--- config.mk ---
export PLATFORM = ihp-sg13g2
export DESIGN_NAME = alu_uart_if_flat
export DESIGN_NICKNAME = d
export VERILOG_FILES = /design/src/rtl/alu_uart_if_if.sv /design/src/rtl/alu_uart_if.sv /design/src/flat_wrapper.sv
export SDC_FILE = /design/constraint.sdc
export NUM_CORES = 1
export LEC_CHECK = 0
export BUFFER_PORTS_ARGS = -buffer_cell sg13g2_buf_2
export CORE_UTILIZATION = 45
export CTS_CLUSTER_DIAMETER = 200
export CTS_CLUSTER_SIZE = 8
export DETAILED_ROUTE_END_ITERATION = 8
export GPL_TIMING_DRIVEN = 0
export PLACE_DENSITY = 0.83
export RECOVER_POWER = 25
export SLEW_MARGIN = 5
export SYNTH_ARGS = -nofsm -noshare
export SYNTH_HDL_FRONTEND = slang
export SYNTH_SLANG_ARGS = --single-unit
export TNS_END_PERCENT = 30
--- constraint.sdc ---
create_clock -name i_clk -period 2 [get_ports i_clk]
set_input_delay 0.4 -clock i_clk [delete_from_list [all_inputs] [get_ports i_clk]]
set_output_delay 0.4 -clock i_clk [all_outputs]
set_load 0.05 [all_outputs]
--- src/rtl/alu_uart_if_if.sv ---
// Bus between the UART/ALU sequencing stage and its surroundings.
// The slave modport is the sequencer's view; master is the driving environment.
interface alu_uart_if_if #(
    parameter int NB_DATA = 8,
    parameter int NB_OP   = 6
);
    logic [7:0]         i_rx_data;
    logic               i_rx_done;
    logic               i_tx_done;
    logic [NB_DATA-1:0] i_alu_result;
    logic [NB_DATA-1:0] o_data_a;
    logic [NB_DATA-1:0] o_data_b;
    logic [NB_OP-1:0]   o_ctrl;
    logic [7:0]         o_tx_data;
    logic               o_tx_start;
    logic               o_busy;
    logic               o_timeout;

    modport slave (
        input  i_rx_data, i_rx_done, i_tx_done, i_alu_result,
        output o_data_a, o_data_b, o_ctrl, o_tx_data, o_tx_start, o_busy, o_timeout
    );

    modport master (
        output i_rx_data, i_rx_done, i_tx_done, i_alu_result,
        input  o_data_a, o_data_b, o_ctrl, o_tx_data, o_tx_start, o_busy, o_timeout
    );
endinterface

--- src/rtl/alu_uart_if.sv ---
// Byte-serial front end for the combinational ALU: gathers A, B, opcode from the
// UART receiver and returns the result via the transmitter. Optional ALU_IF_TIMEOUT_EN.
module alu_uart_if #(
    parameter int NB_DATA        = 8,
    parameter int NB_OP          = 6,
    parameter int TIMEOUT_CYCLES = 1000000
) (
    input  logic                i_clk,
    input  logic                i_reset,
    alu_uart_if_if.slave        bus
);
    typedef enum logic [2:0] {
        WAIT_A, WAIT_B, WAIT_OP, CALC, SEND, WAIT_TX
    } state_e;

    if (NB_DATA != 8 || NB_OP > 8 || TIMEOUT_CYCLES < 2) begin : g_bad_param
        $error("alu_uart_if: NB_DATA must be 8, NB_OP <= 8, TIMEOUT_CYCLES >= 2");
    end

    state_e             state_q;
    logic [NB_DATA-1:0] data_a_q;
    logic [NB_DATA-1:0] data_b_q;
    logic [NB_OP-1:0]   ctrl_q;
    logic [7:0]         tx_data_q;
    logic               tx_start_q;

`ifdef ALU_IF_TIMEOUT_EN
    localparam int CNT_W = $clog2(TIMEOUT_CYCLES);
    localparam logic [CNT_W-1:0] CNT_TERM = CNT_W'(TIMEOUT_CYCLES - 1);
    logic [CNT_W-1:0] cnt_q;
    logic             timeout_q;
`endif

    // NOTE: every register here uses non-blocking assignment so all state
    // updates see the same pre-edge values regardless of statement order.
    always_ff @(posedge i_clk) begin
        if (i_reset) begin
            state_q    <= WAIT_A;
            data_a_q   <= '0;
            data_b_q   <= '0;
            ctrl_q     <= '0;
            tx_data_q  <= '0;
            tx_start_q <= 1'b0;
`ifdef ALU_IF_TIMEOUT_EN
            cnt_q      <= '0;
            timeout_q  <= 1'b0;
`endif
        end else begin
            tx_start_q <= 1'b0;
`ifdef ALU_IF_TIMEOUT_EN
            timeout_q  <= 1'b0;
            cnt_q      <= '0;
`endif
            unique case (state_q)
                WAIT_A: begin
                    if (bus.i_rx_done) begin
                        data_a_q <= bus.i_rx_data;
                        state_q  <= WAIT_B;
                    end
                end
                WAIT_B: begin
                    if (bus.i_rx_done) begin
                        data_b_q <= bus.i_rx_data;
                        state_q  <= WAIT_OP;
                    end
`ifdef ALU_IF_TIMEOUT_EN
                    else if (cnt_q == CNT_TERM) begin
                        state_q   <= WAIT_A;
                        timeout_q <= 1'b1;
                    end else begin
                        cnt_q <= cnt_q + 1'b1;
                    end
`endif
                end
                WAIT_OP: begin
                    if (bus.i_rx_done) begin
                        ctrl_q  <= bus.i_rx_data[NB_OP-1:0];
                        state_q <= CALC;
                    end
`ifdef ALU_IF_TIMEOUT_EN
                    else if (cnt_q == CNT_TERM) begin
                        state_q   <= WAIT_A;
                        timeout_q <= 1'b1;
                    end else begin
                        cnt_q <= cnt_q + 1'b1;
                    end
`endif
                end
                CALC: begin
                    // The ALU has seen the registered operands for a full cycle.
                    tx_data_q  <= bus.i_alu_result;
                    tx_start_q <= 1'b1;
                    state_q    <= SEND;
                end
                SEND: begin
                    state_q <= WAIT_TX;
                end
                WAIT_TX: begin
                    if (bus.i_tx_done) begin
                        state_q <= WAIT_A;
                    end
                end
                default: begin
                    state_q <= WAIT_A;
                end
            endcase
        end
    end

    assign bus.o_data_a   = data_a_q;
    assign bus.o_data_b   = data_b_q;
    assign bus.o_ctrl     = ctrl_q;
    assign bus.o_tx_data  = tx_data_q;
    assign bus.o_tx_start = tx_start_q;
    assign bus.o_busy     = (state_q == CALC) || (state_q == SEND) || (state_q == WAIT_TX);
`ifdef ALU_IF_TIMEOUT_EN
    assign bus.o_timeout  = timeout_q;
`else
    assign bus.o_timeout  = 1'b0;
`endif
endmodule

--- src/flat_wrapper.sv ---
// flat-port wrapper written by rule: the top's interface ports become plain ports
module alu_uart_if_flat 
#(
    parameter int NB_DATA        = 8,
    parameter int NB_OP          = 6,
    parameter int TIMEOUT_CYCLES = 1000000
)
  (i_clk, i_reset, bus_i_rx_data, bus_i_rx_done, bus_i_tx_done, bus_i_alu_result, bus_o_data_a, bus_o_data_b, bus_o_ctrl, bus_o_tx_data, bus_o_tx_start, bus_o_busy, bus_o_timeout);
  alu_uart_if_if #(.NB_DATA(NB_DATA), .NB_OP(NB_OP)) bus_i ();
  input  logic i_clk;
  input  logic i_reset;
  input wire logic [$bits(bus_i.i_rx_data)-1:0] bus_i_rx_data;
  input wire logic [$bits(bus_i.i_rx_done)-1:0] bus_i_rx_done;
  input wire logic [$bits(bus_i.i_tx_done)-1:0] bus_i_tx_done;
  input wire logic [$bits(bus_i.i_alu_result)-1:0] bus_i_alu_result;
  output wire logic [$bits(bus_i.o_data_a)-1:0] bus_o_data_a;
  output wire logic [$bits(bus_i.o_data_b)-1:0] bus_o_data_b;
  output wire logic [$bits(bus_i.o_ctrl)-1:0] bus_o_ctrl;
  output wire logic [$bits(bus_i.o_tx_data)-1:0] bus_o_tx_data;
  output wire logic [$bits(bus_i.o_tx_start)-1:0] bus_o_tx_start;
  output wire logic [$bits(bus_i.o_busy)-1:0] bus_o_busy;
  output wire logic [$bits(bus_i.o_timeout)-1:0] bus_o_timeout;
  assign bus_i.i_rx_data = bus_i_rx_data;
  assign bus_i.i_rx_done = bus_i_rx_done;
  assign bus_i.i_tx_done = bus_i_tx_done;
  assign bus_i.i_alu_result = bus_i_alu_result;
  assign bus_o_data_a = bus_i.o_data_a;
  assign bus_o_data_b = bus_i.o_data_b;
  assign bus_o_ctrl = bus_i.o_ctrl;
  assign bus_o_tx_data = bus_i.o_tx_data;
  assign bus_o_tx_start = bus_i.o_tx_start;
  assign bus_o_busy = bus_i.o_busy;
  assign bus_o_timeout = bus_i.o_timeout;
  alu_uart_if #(.NB_DATA(NB_DATA), .NB_OP(NB_OP), .TIMEOUT_CYCLES(TIMEOUT_CYCLES)) u_core (.i_clk(i_clk), .i_reset(i_reset), .bus(bus_i));
endmodule
==> out/qor.yml, run 1 <==
cells_and_area:
  layout_commonest_cell: "buf_2"
  fin_nets: 266
  layout_common_cells: "39 x buf_2, 35 x nor2b_1, 34 x dfrbpq_1, 34 x tiehi, 28 x buf_1"
  layout.area.seq_mm2: 0.001666
  final_area_mm2: 0.003769
  synthToLayoutAreaGrowth_pct: 30.71
  multi_input_area_mm2: 0.001090
  n_fill_cell: 323
  diodes: 0
  drive_above_1_share_pct: 20.80
synthesis:
  seq_area_frac_synth_pct: 57.77
  syn_area_mm2: 0.002883
  synthFlopType: "dfrbpq_1"
  syn_inst: 144
  yosysTopAreaCell: "dfrbpq_1"
  synth.area.top_cells: "dfrbpq_1 58%, mux2_1 14%, nor2b_1 11%, a21oi_1 3.5%, nand3_1 2.5%"
  synth_top_area_share_pct: 57.77
  synth_cell_types: 22
  ys_warn_count: 1
  ys_seq_elements: 34
  avgSynthCellArea_um2: 20.02
pwr:
  powerDensity_mw_per_mm2: 387.1
  ir_worst_vdd_v: 0.002891
  leakagePower_nw: 158.5
timing:
  drv_fanout: 0
  finalHoldViolCount: 0
  rsz0062_at_grt: "no"
  setup_viol: 0
  tightest_slew_ps: 399.1
  finClkSkew_ps: 6.751
  tns_ps: 0
  timing.fmax_ghz: 0.6139
  maxSlewHeadroom_pct: 84.08
  slew_violations: 0
  period_needed_ps: 1629
  hold_slack_ps: 313.6
  period_share_pct: 81.45
floorplan:
  num_rows: 20
  io_pins: 53
  start_util_pct: 47.86
  core_mm2: 0.006024
  fp.dieH_um: 115.0
  die-area_mm2: 0.01323
  dieWidth_um: 115.0
  taps: 0
routing:
  antenna_left: 0
  drtIter0Drc: 78
  drc_errors: 0
  num_vias: 1233
  wl_metal4_um: 73
  post_drt_wl_per_cell_um: 22.34
  via_per_inst: 4.932
  drt_wl_total_um: 5584
  first_pass_iters: 5
  wl_metal3_um: 2350
  wl_metal2_um: 3160
placement:
  dp_hpwl_um: 4462
  place.gp.congestion: 0.5040
  port_buffers: 50
  placed_area_mm2: 0.003634
run:
  cap_viol_max_count: 0
worst_setup_path:
  cp-start-kind: "flop"
  cp-end-kind: "output port"
  crit_type: "flop to output port"
  worstPathArrival_ps: 1230
  path_max_fanout: 8
  cp.required_ps: 1600
global_routing:
  antenna_found_initial: 0
  grt_pass1_wl_um: 8431
  grt_pass1_vias: 1334
  globalRouteTotalUtil_pct: 6.259
  overflow: 0
  grt_max_degree: 9
run_status:
  run_status: "finished clean"
clock_tree:
  cts_setup_buffers: 0
  clk_path_buf_depth: 2
  numCtsBuffers: 9
  ctsHoldBuffers: 0
  clockRootBuffer: "buf_4"
  cts.htree.levels: 3
  clkTransAtPathRegs_ps: 40
  postCtsResizedCells: 0
  cts.sinks: 34
  tritoncts: "built"
  insertion_delay_ps: 220
worst_hold_path:
  min_path_type: "flop to flop"
[worst max-delay path, cell delays in order (launching register included)]
cell      delay, ps
dfrbpq_1        170
buf_1           150
nand3b_1        170
buf_4           120
buf_1           170
nand2b_1         70
buf_2           150
[cell usage after synthesis, types with 2 or more instances]
library cell   n
mux2_1        22
dfrbpq_1      34
nand3_1        8
nor2b_1       34
a21oi_1       11
o21ai_1        8
buf_1          6
buf_2          3
nand2b_1       3
nor2_1         2
nand2_1        2
[sequential cells by signal (all words and copies together) (netlist names)]
| signal | flops |
|---|---|
| u_core.bus.o_data_a | 8 |
| u_core.bus.o_data_b | 8 |
| u_core.bus.o_tx_data | 8 |
| u_core.bus.o_ctrl | 6 |
| u_core.state_q | 3 |
| u_core.bus.o_tx_start | 1 |
[report_power, final]
part / total [mW] / internal, mW / switching [mW]
Combinational: 0.160 / 0.0628 / 0.0971
Sequential: 0.961 / 0.952 / 0.00866
Clock: 0.338 / 0.174 / 0.165
[logic make-up after synthesis]
| group | share of synthesized area (%) |
|---|---|
| compound gates | 6.355 |
| buf+inv | 3.776 |
| flops | 57.77 |
| mux | 13.85 |
| other cells | 0.5035 |
| simple gates | 17.75 |
[path summary, 6_finish.rpt]
| check | start | to | slack (ps) | depth (start not counted) |
|---|---|---|---|---|
| worst min register to register | u_core.bus.o_data_b[0] | u_core.bus.o_data_b[0] | 310 | 2 |
| worst max-delay path | u_core.state_q[0] | bus_o_busy | 370 | 6 |
| worst min-delay path | u_core.bus.o_data_b[0] | u_core.bus.o_data_b[0] | 310 | 2 |
| worst max register to register | u_core.state_q[2] | u_core.bus.o_data_a[7] | 700 | 5 |
[final cells by class]
class,count,share of cell area (%)
timing repair buffer,58,12.95
tie,35,6.740
clock inverter,6,0.8666
buffer,11,2.841
sequential,34,44.20
clock buffer,9,3.467
multi-input combinational,97,28.94
[through the flow]
stage | power, mW | setup slack [ps] | utilization (%) | std cells
after floorplan | 1.083 | 898.1 | - | 177
after global placement | 1.126 | 705.1 | 59.37 | 227
after detailed placement | 1.134 | 504.4 | 60.33 | 235
after CTS | 1.469 | 406.8 | 63.04 | 250
after global routing | 1.513 | 256.3 | 62.56 | 250
final | 1.459 | 371.0 | 62.56 | 250
[per-layer routing]
layer   vias up  part of all wire, %  track usage, %
Metal5        -                    0               0
Metal4        0                  1.3               0
Metal3       10                   42           9.786
Metal2      539                   57           15.98
Metal1      684                    -               -
Note: power is estimated with default switching activity, not from simulation.
==> run 2, diff against run 1 <==
==> constraint.sdc (replaced) <==
create_clock -name i_clk -period 1.5 [get_ports i_clk]
set_input_delay 0.3 -clock i_clk [delete_from_list [all_inputs] [get_ports i_clk]]
set_output_delay 0.3 -clock i_clk [all_outputs]
set_load 0.05 [all_outputs]
==> run 2 against run 1 <==
Global-route usage stayed put. Power rose by 34%. Clock power grew 33%. Cell count up 0.40%. Worst setup slack worse by 250 ps. Clock-buffer cell count is the same. Die area stayed put. Core utilization rose by 0.21 points. Register-to-register slack got worse by 490 ps. Routed wire length grew 0.32%.
==> out/qor.yml, run 2 (same netlist as run 1, synthesis figures left out) <==
routing:
  antenna_left: 0  # unchanged
  first_pass_iters: 4  # -1
  drtIter0Drc: 101  # +29%
  via_per_inst: 4.940  # +0.17%
  drc_errors: 0  # unchanged
  post_drt_wl_per_cell_um: 22.32  # about the same
  num_vias: 1240  # +0.57%
  drt_wl_total_um: 5602  # +0.32%
timing:
  slew_violations: 0  # unchanged
  hold_slack_ps: 262.0  # -51.59 ps
  tns_ps: 0  # unchanged
  timing.fmax_ghz: 0.7270
  tightest_slew_ps: 390.9  # -8.152 ps
  finClkSkew_ps: 6.939  # +0.1875 ps
  setup_viol: 0  # unchanged
  finalHoldViolCount: 0  # unchanged
  period_needed_ps: 1376
  rsz0062_at_grt: "no"
  maxSlewHeadroom_pct: 84.41  # +0.33 points
  drv_fanout: 0  # unchanged
  fin_ws_ps: 124.4  # -246.5 ps
  period_share_pct: 91.70
cells_and_area:
  layout_common_cells: "39 x buf_2, 34 x nor2b_1, 34 x tiehi"
  layout_commonest_cell: "buf_2"
  final_cells: 251  # +0.40%
  synthToLayoutAreaGrowth_pct: 31.15
  final_area_mm2: 0.003781  # +0.34%
  drive_above_1_share_pct: 21.51  # +0.71 points
  fin_nets: 267  # +0.38%
  diodes: 0  # unchanged
  final_core_util_pct: 62.77  # +0.21 points
run_status:
  run_status: "finished clean"
global_routing:
  overflow: 0  # unchanged
  grt_pass1_wl_um: 8431  # unchanged
  antenna_found_initial: 0  # unchanged
  grt_max_degree: 9  # unchanged
  grt_pass1_vias: 1334  # unchanged
  globalRouteTotalUtil_pct: 6.259  # unchanged
placement:
  dp_hpwl_um: 4462  # unchanged
  pre_cts_ws_ps: 104.4  # -400.0 ps
  port_buffers: 50  # unchanged
  placed_area_mm2: 0.003634  # unchanged
  place.gp.congestion: 0.5040  # unchanged
  placedCellCount: 235  # unchanged
worst_setup_path:
  worstPathArrival_ps: 1080  # -150 ps
  cp.required_ps: 1200  # -400 ps
  cp-start-kind: "flop"
  crit_type: "flop to output port"
  path_max_fanout: 8  # unchanged
  cp-end-kind: "output port"
clock_tree:
  tritoncts: "built"
  numCtsBuffers: 9  # unchanged
  cts.sinks: 34  # unchanged
  insertion_delay_ps: 220  # about the same
  clkTransAtPathRegs_ps: 40  # about the same
  clk_path_buf_depth: 2  # unchanged
  clockRootBuffer: "buf_4"
  cts.htree.levels: 3  # unchanged
pwr:
  ir_worst_vdd_v: 0.003855  # +33%
  powerDensity_mw_per_mm2: 515.0  # +33%
  power.total_mw: 1.948  # +34%
  leakagePower_nw: 157.9  # -0.35%
floorplan:
  fp.dieH_um: 115.0  # unchanged
  die-area_mm2: 0.01323  # unchanged
  core_mm2: 0.006024  # unchanged
  num_rows: 20  # unchanged
  dieWidth_um: 115.0  # unchanged
  start_util_pct: 47.86  # unchanged
  io_pins: 53  # unchanged
  taps: 0  # unchanged
run:
  cap_viol_max_count: 0  # unchanged
worst_hold_path:
  min_path_type: "primary input to flop"
[run 2: metal layers]
| layer | global-route usage (%) | routed length, µm | up-vias |
|---|---|---|---|
| Metal1 | - | - | 685 |
| Metal2 | 15.98 | 3232 | 547 |
| Metal3 | 9.786 | 2349 | 8 |
| Metal4 | 0 | 20 | 0 |
| Metal5 | 0 | 0 | - |
[run 2: path summary, 6_finish.rpt]
check,slack [ps],from,cells past startpoint,endpoint
worst min register to register,310,u_core.bus.o_data_b[0],2,u_core.bus.o_data_b[0]
worst max register to register,210,u_core.state_q[2],5,u_core.bus.o_data_a[7]
worst max-delay path,120,u_core.state_q[0],6,bus_o_busy
worst min-delay path,260,bus_i_rx_data[6],3,u_core.bus.o_data_b[6]
[run 2: critical path: stages (launching register included)]
cell and delay (ps):
dfrbpq_1 170, buf_2 110, nand3b_1 130, buf_4 110, buf_2 130, nand2b_1 60
buf_2 150
[run 2: cell type report]
class,instances,area (µm²)
Buffer,11,108.9
Clock buffer,9,130.6
Clock inverter,6,32.66
Fill cell,321,2243
Multi-Input combinational cell,97,1094
Sequential cell,34,1667
Tie cell,35,254.0
Timing Repair Buffer,59,493.5
[run 2: timing repair]
| action | 4_1_cts | 5_1_grt |
|---|---|---|
| setup buffers | 0 | 1 |
| gates resized for setup | 0 | 2 |
| hold buffers | 0 | 0 |
| hold endpoints to repair | 0 | 0 |
| endpoints found under the setup margin | 0 | 1 |
[run 2: power by group]
part	total [mW]	internal (mW)	switching, mW
sequential	1.28	1.27	0.0117
clock	0.451	0.232	0.220
combinational	0.215	0.0846	0.130
total	1.95	1.59	0.362
